$ cat src/rtl/alu_pkg.sv
// Shared types and helpers for the serial ALU link: operation codes, frame word
// layout constants and the CRC4 used in the CTL word.
package alu_pkg;

    typedef enum logic [2:0] {
        AND_op   = 3'b000,
        OR_op    = 3'b001,
        ERROR_op = 3'b010,
        ADD_op   = 3'b100,
        SUB_op   = 3'b101,
        RST_op   = 3'b110
    } operation_t;

    typedef enum logic [1:0] {
        IDLE,
        DATA,
        CTL,
        FIN
    } tx_state_t;

    localparam int   WORD_BITS    = 11;
    localparam logic TYPE_DATA    = 1'b0;
    localparam logic TYPE_CTL     = 1'b1;
    localparam int   N_DATA_WORDS = 8;

    // x^4+x+1, init 0, MSB first over {B, A, 1'b1, op}.
    function automatic bit [3:0] crc4(input bit [67:0] d);
        bit [3:0] c;
        bit       fb;
        c = 4'h0;
        for (int i = 67; i >= 0; i--) begin
            fb = d[i] ^ c[3];
            c  = {c[2:0], 1'b0} ^ (fb ? 4'h3 : 4'h0);
        end
        return c;
    endfunction

    function automatic logic [WORD_BITS-1:0] make_word(input logic typ, input logic [7:0] payload);
        return {1'b0, typ, payload, 1'b1};
    endfunction

endpackage

$ cat src/rtl/alu_tx_shifter.sv
// Word shift register with baud timing: loads an 11-bit word, presents its MSB on
// sout and shifts in idle '1's every BIT_CYCLES clocks while running.
module alu_tx_shifter
    import alu_pkg::*;
#(
    parameter int BIT_CYCLES = 1
) (
    input  logic                 clk,
    input  logic                 rst,
    input  logic                 load,
    input  logic                 run,
    input  logic [WORD_BITS-1:0] word,
    output logic                 sout,
    output logic                 shift
);

    localparam int             BW       = (BIT_CYCLES > 1) ? $clog2(BIT_CYCLES) : 1;
    localparam logic [BW-1:0]  BAUD_MAX = BW'(BIT_CYCLES - 1);

    logic [BW-1:0]        baud_cnt;
    logic [WORD_BITS-1:0] sreg;

    assign shift = run && (baud_cnt == BAUD_MAX);
    assign sout  = sreg[WORD_BITS-1];

    // NOTE: sequential state uses <= so every flop samples pre-edge values.
    always_ff @(posedge clk or posedge rst) begin
        if (rst) begin
            baud_cnt <= '0;
            sreg     <= '1;
        end else if (load) begin
            baud_cnt <= '0;
            sreg     <= word;
        end else if (run) begin
            if (shift) begin
                baud_cnt <= '0;
                sreg     <= {sreg[WORD_BITS-2:0], 1'b1};
            end else begin
                baud_cnt <= baud_cnt + BW'(1);
            end
        end
    end

endmodule

$ cat src/rtl/alu_frame_tx.sv
// Serial frame transmitter: sends 8 DATA words (B then A, MSB byte first) and one
// CTL word carrying op and CRC4, then pulses done.
module alu_frame_tx
    import alu_pkg::*;
#(
    parameter int BIT_CYCLES = 1,
    parameter int GAP_BITS   = 0
) (
    input  logic        clk,
    input  logic        rst,
    input  logic        start,
    output logic        ready,
    input  logic [31:0] A,
    input  logic [31:0] B,
    input  operation_t  op,
    input  logic        inject_crc,
    output logic        sout,
    output logic        done,
    output logic        req_err
);

    localparam int             LAST_BIT   = WORD_BITS - 1 + GAP_BITS;
    localparam int             CW         = $clog2(LAST_BIT + 1);
    localparam logic [CW-1:0]  LAST_BIT_C = CW'(LAST_BIT);
    localparam logic [2:0]     LAST_WORD  = 3'(N_DATA_WORDS - 1);

    tx_state_t state, state_next;

    logic [2:0]           word_cnt;
    logic [CW-1:0]        bit_cnt;
    logic                 pend;
    logic [63:0]          data_q;
    logic [7:0]           ctl_q;
    logic                 rej_q;

    logic                 accept;
    logic                 reject;
    logic                 bit_end;
    logic                 word_end;
    logic                 load;
    logic                 run;
    logic [2:0]           sel;
    logic [7:0]           data_byte;
    logic [WORD_BITS-1:0] load_word;

    assign ready     = (state == IDLE) || (state == FIN);
    assign done      = (state == FIN);
    assign accept    = ready && start && (op != RST_op);
    assign reject    = ready && start && (op == RST_op);
    assign word_end  = bit_end && (bit_cnt == LAST_BIT_C);

    // The first word of a frame loads one cycle after accept; later ones at the end of the previous slot.
    assign sel       = pend ? word_cnt : word_cnt + 3'd1;
    assign data_byte = data_q[{3'd7 - sel, 3'b000} +: 8];

    always_ff @(posedge clk or posedge rst) begin
        if (rst) state <= IDLE;
        else     state <= state_next;
    end

    // NOTE: every signal written here gets a default first so no latch is inferred.
    always_comb begin
        state_next = state;
        load       = 1'b0;
        run        = 1'b0;
        load_word  = make_word(TYPE_CTL, ctl_q);
        case (state)
            IDLE: ;
            DATA: begin
                if (pend || word_cnt != LAST_WORD) load_word = make_word(TYPE_DATA, data_byte);
                if (pend) begin
                    load = 1'b1;
                end else begin
                    run = 1'b1;
                    if (word_end) begin
                        load = 1'b1;
                        if (word_cnt == LAST_WORD) state_next = CTL;
                    end
                end
            end
            CTL: begin
                run = 1'b1;
                if (word_end) state_next = FIN;
            end
            FIN:     state_next = IDLE;
            default: state_next = IDLE;
        endcase
        if (accept) state_next = DATA;
    end

    always_ff @(posedge clk or posedge rst) begin
        if (rst) begin
            word_cnt <= '0;
            bit_cnt  <= '0;
            pend     <= 1'b0;
            data_q   <= '0;
            ctl_q    <= '0;
            rej_q    <= 1'b0;
            req_err  <= 1'b0;
        end else begin
            pend    <= accept;
            rej_q   <= reject;
            req_err <= rej_q;
            if (accept) begin
                data_q   <= {B, A};
                ctl_q    <= {1'b0, op, crc4({B, A, 1'b1, op}) ^ {3'b000, inject_crc}};
                word_cnt <= '0;
            end else if (state == DATA && word_end) begin
                word_cnt <= word_cnt + 3'd1;
            end
            if (load || word_end) bit_cnt <= '0;
            else if (bit_end)     bit_cnt <= bit_cnt + CW'(1);
        end
    end

    alu_tx_shifter #(
        .BIT_CYCLES(BIT_CYCLES)
    ) u_shifter (
        .clk  (clk),
        .rst  (rst),
        .load (load),
        .run  (run),
        .word (load_word),
        .sout (sout),
        .shift(bit_end)
    );

endmodule

$ cat config.mk
export PLATFORM = ihp-sg13g2
export DESIGN_NAME = alu_frame_tx
export DESIGN_NICKNAME = d
export VERILOG_FILES = /design/src/rtl/alu_pkg.sv /design/src/rtl/alu_tx_shifter.sv /design/src/rtl/alu_frame_tx.sv
export SDC_FILE = /design/constraint.sdc
export NUM_CORES = 1
export LEC_CHECK = 0
export ABC_AREA = 1
export BUFFER_PORTS_ARGS = -buffer_cell sg13g2_buf_2
export CORE_MARGIN = 30
export CORE_UTILIZATION = 27
export DETAILED_ROUTE_END_ITERATION = 8
export GPL_TIMING_DRIVEN = 0
export HOLD_SLACK_MARGIN = 0.02
export PLACE_DENSITY = 0.46
export REMOVE_ABC_BUFFERS = 1
export SLEW_MARGIN = 40
export SYNTH_ARGS = -nofsm -noshare
export SYNTH_HDL_FRONTEND = slang
export SYNTH_HIERARCHICAL = 1
export SYNTH_SLANG_ARGS = --single-unit
export TNS_END_PERCENT = 30
$ cat constraint.sdc
create_clock -name clk -period 4.3 [get_ports clk]
set_input_delay 0.215 -clock clk [delete_from_list [all_inputs] [get_ports clk]]
set_output_delay 0.215 -clock clk [all_outputs]
set_load 0.05 [all_outputs]
==> run metrics, run 1 <==
wire length per cell approximately 25 um; largest family of logic cells by synthesized area simple AND/OR/NAND/NOR gates; final WL about 29 mm; maxcap violations 0; Tapcell Cnt 0; failing checks fanout limit; num rows 57; mux contribution to synthesized area less than 1%; Clock Tree Buf Depth 2; Final Cycle Share between 90% and 100%; Achievable Freq 237 MHz; RSZ-0062 raised after global routing true; initial antenna violation count 0; drt first pass iters 4; Horiz. Die Dim around 280 um; critical path data required time 4.48 ns; cell at the root of the clock tree buf_8; Worst Path Buf+Inv 4; DR vias/cell 5.58; share of cells above drive strength 1 19.1%; Final Skew 0.00519 ns; most used cell, CP nand2_2; total track usage under 10%; most common cell after layout, fill and taps aside nand2_1; CTS tree built; GPL Wtd Cong around 0.48; Clk Latency, worst-skew pair about 0.3 ns; min Tclk post-route roughly 4.2 ns; Yosys reg bits 95; via count of the routed design ~6500; crit end category flip-flop; Compound-Gate Fraction of Synth Area between 10% and 20%; Seq/Total Area, Yosys a little over a third; TritonCTS Buffers 17; die extent in y between 200 and 300 um; initial core utilization 27.4%; Crit path arrival time around 4.4 ns; slowest CP cell nand3_1; Critical Path Fanout Max 4; largest net degree at the start of global routing 17; Hold Slack ~0.094 ns; most frequent cells in the layout nand2_1 (228), inv_1 (130), nand2_2 (121), dfrbpq_1 (95), nand3_1 (92); max-fanout violation count 1; Area Overhead vs Synth 14.0%; worst min-delay path class in2reg; CORE AREA 47100 um2; DR iter-0 viols ~270; outcome complete, but fails checks; Post-CTS Hold Fix Bufs 0; Mean Syn Cell Area about 13 um2; die area 77700 um2; vias in the first global route a little under 7000; Final ANT Viol Nets 0; relative slew slack ~90%; H-Tree Depth 4; NumNets Final 1246; count of final setup violators 0; Startpoint Class primary input; Top Family by Delay on Critical Path simple AND/OR/NAND/NOR gates; synthesized area 12900 um2; post-synth cell types 29; IO Pins 75; Antenna Diode Count 0; drt drc 0; Ys Warns 4; clock transition at the registers of the reported paths 0.03 ns; post-synthesis simple-gate area fraction between 30% and 40%; CP Class in2reg; first-pass GRT wire length about 44 mm; Synth Flop Type dfrbpq_1; Worst Tran Pin Value between 0.2 and 0.3 ns; Fin. Hold Viols 0; cell count after synthesis about 1000; I/O Buffers 74; gr ovfl total 0; max incr delay on CP 0.17 ns; xor/xnor share of the synthesized area between 9 and 10%; Sink Count 95; max-slew violations 0; HPWL after DPL 24.1 mm
==> area by class of cell <==
type	instances	area, um2
clock buffers	17	749
flip-flops and latches	95	4650
clock inverters	1	5.44
tie cells	2	14.5
fillers	3275	32300
repair buffers	160	1310
inverters	133	735
multi-input cells	766	7260
==> cell families after synthesis <==
| kind of cell | Yosys count |
|---|---|
| other | 2 |
| AND/OR/NAND/NOR | 530 |
| multiplexers | 7 |
| AO/OA/AOI/OAI | 142 |
| buffers and inverters | 169 |
| flip-flops | 95 |
| XOR/XNOR | 87 |
==> sequential cells by signal, indices dropped and copies added (netlist names) <==
name,cells
rej_q,1
u_shifter/baud_cnt,1
pend,1
data_q,64
req_err,1
bit_cnt,4
state,2
word_cnt,3
ctl_q,7
u_shifter/sreg,11
==> metrics by stage <==
stage	setup slack, ns	util (%)	cell area, um2	TNS, ns	instances
2_1_floorplan	0.0114	-	12600	0	996
3_3_place_gp	-1.69	28.1	13200	-63.19	1070
3_5_place_dp	-0.344	29.1	13700	-1.28	1135
4_1_cts	0.00116	30.8	14500	0	1155
5_1_grt	-0.332	31.3	14700	-1.19	1174
6_report	0.0808	31.3	14700	0	1174
==> cell usage after synthesis (3+ instances only) <==
library cell  number  area share (%)
a21oi_1           64             4.5
a221oi_1           5            0.56
a22oi_1           16             1.3
buf_1             28             1.6
buf_4              3            0.34
buf_8              4            0.73
dfrbpq_1          95              36
inv_1            130             5.5
mux2_1             7            0.98
nand2_1          254              14
nand2_2           95             8.0
nand2b_1           9            0.63
nand3_1           92             6.5
nor2_1            67             3.8
nor2b_1            4            0.28
o21ai_1           56             3.9
xnor2_1           70             7.9
xor2_1            17             1.9
==> per-layer routing <==
metal / up-vias / track usage [%] / routed length (um)
Metal2: 2868 / 11.5 / 14800
Metal5: - / 0 / 0
Metal4: 0 / 0 / 487
Metal1: 3614 / - / -
Metal3: 65 / 8.61 / 13600
==> tightest hold or removal path, stage by stage <==
cell     delay (ns)
buf_2          0.07
nand2_1        0.04
o21ai_1        0.04
==> what timing repair did <==
action,in CTS,in global routing
setup buffers,2,21
gates resized for setup,0,30
pin swaps,1,53
setup endpoints to repair,3,4
==> final timing paths <==
path / slack (ns) / to / cells past startpoint / from
max reg2reg: 1.72 / u_shifter/sreg[7]$_DFFE_PP1P_ / 17 / state[1]$_DFFE_PP0P_
min in group asynchronous: 0.28 / u_shifter/sreg[1]$_DFFE_PP1P_ / 3 / rst
min: 0.09 / data_q[19]$_DFFE_PP0P_ / 3 / A[19]
min reg2reg: 0.19 / req_err$_DFF_PP0_ / 0 / rej_q$_DFF_PP0_
max in group asynchronous: 3.13 / data_q[15]$_DFFE_PP0P_ / 6 / rst
max: 0.08 / ctl_q[0]$_DFFE_PP0P_ / 43 / B[25]
Power of run 1 is left out: the tool's default activity adds up to more than one toggle a clock period on the data nets, which glitch-free logic cannot reach.
==> inputs of run 2 (changes only) <==
- REMOVE_ABC_BUFFERS: 1 -> unset
==> run 2 against run 1 <==
The run still ends with fanout limit unresolved. Final cell count grew 3.2%. Routed wire length grew 8.8%. Fmax increased by 1.5%.
==> run metrics, run 2 (synthesis results as in run 1) <==
most common cell after layout, fill and taps aside nand2_1; DR iter-0 viols about 310; NumNets Final around 1300; CORE AREA around 47000 um2; Area Overhead vs Synth 17.8%; die area between 70000 and 80000 um2; slowest CP cell xnor2_1; relative slew slack 89.1%; critical path data required time approximately 4.5 ns; crit end category flip-flop; Final Cycle Share 96.7%; HPWL after DPL between 20 and 30 mm; worst flop-to-flop path endpoint u_shifter/sreg[3]$_DFFE_PP1P_; worst reg2reg setup slack approximately 2.0 ns; share of cells above drive strength 1 around 20%; Largest Register data_q; Antenna Diode Count 0; drt first pass iters 4; die extent in y 279 um; Hold Slack roughly 0.086 ns; Clk Latency, worst-skew pair 0.30 ns; TritonCTS Buffers 17; Worst Tran Pin Value ~0.27 ns; DR vias/cell 5.55; Crit. Startpoint B[25]; Crit path arrival time 4.32 ns; vias in the first global route ~7000; max-slew violations 0; RSZ-0062 raised after global routing true; Tapcell Cnt 0; count of final setup violators 0; Startpoint Class primary input; most frequent cells in the layout nand2_1 (216), nand2_2 (133), inv_1 (129), buf_1 (112), dfrbpq_1 (95); CP Class in2reg; maxcap violations 0; drt drc 0; GPL Wtd Cong between 0.4 and 0.5; final WL between 30 and 40 mm; max reg flops 64; routed wl Metal4 between 800 and 900 um; HP Start start; Achievable Freq roughly 240 MHz; Final ANT Viol Nets 0; total track usage 5.33%; num rows 57; initial core utilization around 27%; initial antenna violation count 0; biggest regs data_q (64), u_shifter/sreg (11), ctl_q (7); Mapped Nets 1103; routed wl Metal3 ~15 mm; wl on Metal2 16.0 mm; Clock Tree Buf Depth 2; Horiz. Die Dim 279 um; via count of the routed design between 6000 and 7000; first-pass GRT wire length 46.6 mm; Sink Count 95; largest net degree at the start of global routing 17; I/O Buffers 72; IO Pins between 70 and 80; Fin. Hold Viols 0; Worst Setup EP ctl_q[2]$_DFFE_PP0P_; Critical Path Fanout Max 4; most used cell, CP nand2_2; worst min-delay path class in2reg; Final Skew ~0.0047 ns; max incr delay on CP 0.16 ns; FF-to-FF Start state[1]$_DFFE_PP0P_; max-fanout violation count 1; H-Tree Depth 4; clock transition at the registers of the reported paths 0.03 ns; CTS tree built; wire length per cell between 20 and 30 um; gr ovfl total 0; cell at the root of the clock tree buf_8; outcome complete, but fails checks; Worst R2R Path Depth 16; min Tclk post-route roughly 4.2 ns; failing checks fanout limit
-- run 2: cell types whose count changed in the layout (fill, tap and decap cells not counted) --
cell,before,now
inv_2,3,4
nand2_1,228,216
buf_2,77,74
buf_1,82,112
buf_8,1,4
nand2_2,121,133
buf_4,1,7
inv_1,130,129
buf_16,16,18
-- run 2: per-stage QoR --
stage	cells	setup WS (ns)	setup TNS (ns)	instance area, um2	util [%]
final	1212	0.143	0	15200	32.3
after global routing	1212	-0.276	-0.964	15200	32.3
after CTS	1174	0.0362	0	14700	31.3
after detailed placement	1148	-0.403	-1.28	13900	29.5
after global placement	1104	-0.371	-1.14	13600	28.8
after floorplan	1032	0.423	0	12900	-
-- run 2: worst min-delay path by stage --
| stage | to | slack (ns) | depth (start not counted) |
|---|---|---|---|
| after floorplan | req_err$_DFF_PP0_ | 0.18 | 0 |
| after global placement | req_err$_DFF_PP0_ | 0.18 | 0 |
| after detailed placement | req_err$_DFF_PP0_ | 0.19 | 0 |
| after CTS | data_q[38]$_DFFE_PP0P_ | 0.07 | 3 |
| after global routing | rej_q$_DFF_PP0_ | 0.07 | 3 |
| final | rej_q$_DFF_PP0_ | 0.09 | 3 |
-- run 2: what timing repair did --
item,in CTS,in global routing
resized for setup,0,45
setup buffers,8,38
pin swaps,10,65
hold buffers,0,0
hold endpoints to repair,0,0
setup endpoints to repair,2,4
-- run 2: cell type report --
| type | count | area (um2) |
|---|---|---|
| sequential | 95 | 4650 |
| buffer | 36 | 372 |
| multi-input combinational | 766 | 7300 |
| inverter | 133 | 737 |
| fill | 3248 | 31900 |
| timing repair buffer | 162 | 1380 |
| tie | 2 | 14.5 |
| clock buffer | 17 | 749 |
| clock inverter | 1 | 5.44 |
-- run 2: critical path, delay by kind of cell --
| family | cells | cell delay [ns] |
|---|---|---|
| AO/OA/AOI/OAI | 2 | 0.15 |
| XOR/XNOR | 14 | 1.88 |
| buffers and inverters | 4 | 0.38 |
| AND/OR/NAND/NOR | 20 | 1.68 |
-- run 2: layer usage --
metal,vias to the layer above,GRT usage (%),share of wire (%)
Metal1,3685,-,-
Metal2,2966,12.2,51
Metal3,76,9.20,47
Metal4,0,0.177,2.6
Metal5,-,0,0
Power of run 2 is left out for the same reason.
==> inputs of run 3 (changes only) <==
- clock period: 4.3 -> 4.4 ns (I/O delays scaled with it)
==> run 3 against run 2 <==
The run still ends with fanout limit unresolved. Register-to-register slack improved by 0.09 ns. Setup slack improved by 0.050 ns. Critical path depth increased by 3. First-iteration DRC count decreased by 4.1%. Largest cell class unchanged.
==> run metrics, run 3 (synthesis results as in run 1) <==
outcome complete, but fails checks; failing checks fanout limit; Final Skew between 0.004 and 0.005 ns; Horiz. Die Dim approximately 280 um; num rows 57; Largest Register data_q; most common cell after layout, fill and taps aside nand2_1; Sink Count 95; biggest regs data_q (64), u_shifter/sreg (11), ctl_q (7); Finished Layout Cells 1206; H-Tree Depth 4; Area Overhead vs Synth 17.5%; Worst Slack Setup Final just under 0.2 ns; initial core utilization roughly 27%; top sig layer Metal4; maxcap violations 0; cell at the root of the clock tree buf_8; Post-CTS Hold Fix Bufs 0; design area around 15000 um2; FF-to-FF Start state[1]$_DFFE_PP0P_; GPL Wtd Cong 0.493; TritonCTS Buffers 17; vias in the first global route just under 7000; HPWL after DPL around 26 mm; CP Class in2reg; via count of the routed design around 6700; largest net degree at the start of global routing 17; RSZ-0062 raised after global routing true; Clock Tree Buf Depth 2; slowest CP cell xnor2_1; CTS tree built; first-pass GRT wire length between 40 and 50 mm; wl on Metal2 16.0 mm; I/O Buffers slightly above 70; share of cells above drive strength 1 about a fifth; critical path data required time roughly 4.6 ns; multi-input combinational cell area 7310 um2; worst min-delay path class in2reg; FF+latch area ~4700 um2; wire length per cell around 26 um; total track usage approximately 5.3%; relative slew slack about 89%; fillers ~3300; pre-CTS WS -0.308 ns; max reg flops between 60 and 70; max incr delay on CP 0.16 ns; count of final setup violators 0; IO Pins 75; crit end category flip-flop; die area just under 80000 um2; drt drc 0; Antenna Diode Count 0; Final ANT Viol Nets 0; max-fanout violation count 1; initial antenna violation count 0; HP Start start; most used cell, CP nand2_2; setup TNS 0 ns; NumNets Final 1278; Mapped Nets approximately 1100; final WL 31.4 mm; Fin. Hold Viols 0; DR vias/cell between 5 and 6; gr ovfl total 0; Worst Tran Pin Value between 0.2 and 0.3 ns; CORE AREA 47100 um2; clock transition at the registers of the reported paths around 0.03 ns; die extent in y 279 um; Clk Latency, worst-skew pair ~0.30 ns; routed wl Metal4 roughly 640 um; most frequent cells in the layout nand2_1 (212), nand2_2 (137), inv_1 (129), buf_1 (107), dfrbpq_1 (95); min Tclk post-route roughly 4.2 ns; max-slew violations 0; Achievable Freq between 200 and 250 MHz; Crit. Startpoint B[25]; Critical Path Fanout Max 4; placed cell count 1148; drt first pass iters 5; Cell Area, Placed 13900 um2; Crit path arrival time about 4.4 ns; Tapcell Cnt 0; routed wl Metal3 14.7 mm; DR iter-0 viols 301; Final Cycle Share a little over nine tenths; Startpoint Class primary input
-- run 3: cell count changes in the layout (fill, tap and decap cells not counted), sizes merged --
cell / delta
buf: -6
-- run 3: through the flow --
step	hold slack (ns)	utilization (%)
final	0.0918	32.2
after global routing	0.0718	32.2
after CTS	0.0749	31.1
after detailed placement	0.186	29.5
after global placement	0.185	28.8
after floorplan	0.184	-
-- run 3: final cells by class --
type                    count  area share (%)
multi-input cells         766            48.2
inverters                 133            4.86
repair buffers            156            8.73
flip-flops and latches     95            30.7
clock inverters             1          0.0359
clock buffers              17            4.94
tie cells                   2          0.0957
plain buffers              36            2.45
-- run 3: worst paths after layout --
check | endpoint | slack (ns) | cells past startpoint
max | ctl_q[1]$_DFFE_PP0P_ | 0.19 | 43
min | rej_q$_DFF_PP0_ | 0.09 | 3
max reg2reg | u_shifter/sreg[3]$_DFFE_PP1P_ | 2.09 | 16
min reg2reg | req_err$_DFF_PP0_ | 0.20 | 0
max in group asynchronous | data_q[28]$_DFFE_PP0P_ | 3.28 | 6
min in group asynchronous | data_q[3]$_DFFE_PP0P_ | 0.22 | 2
-- run 3: per-layer routing --
metal | vias up | global-route usage, %
Metal2 | 2995 | 12.2
Metal5 | - | 0
Metal4 | 0 | 0.177
Metal3 | 72 | 9.18
Metal1 | 3669 | -
-- run 3: critical path: cells and delay by family --
kind	cells	cell delay [ns]
XOR/XNOR	13	1.70
AND/OR/NAND/NOR	25	1.98
buffers and inverters	5	0.49
-- run 3: repair_timing --
action / in CTS / in global routing
endpoints found under the setup margin: 0 / 4
hold endpoints to repair: 0 / 0
setup buffers: 0 / 40
resized for setup: 0 / 50
Power of run 3 is left out for the same reason.
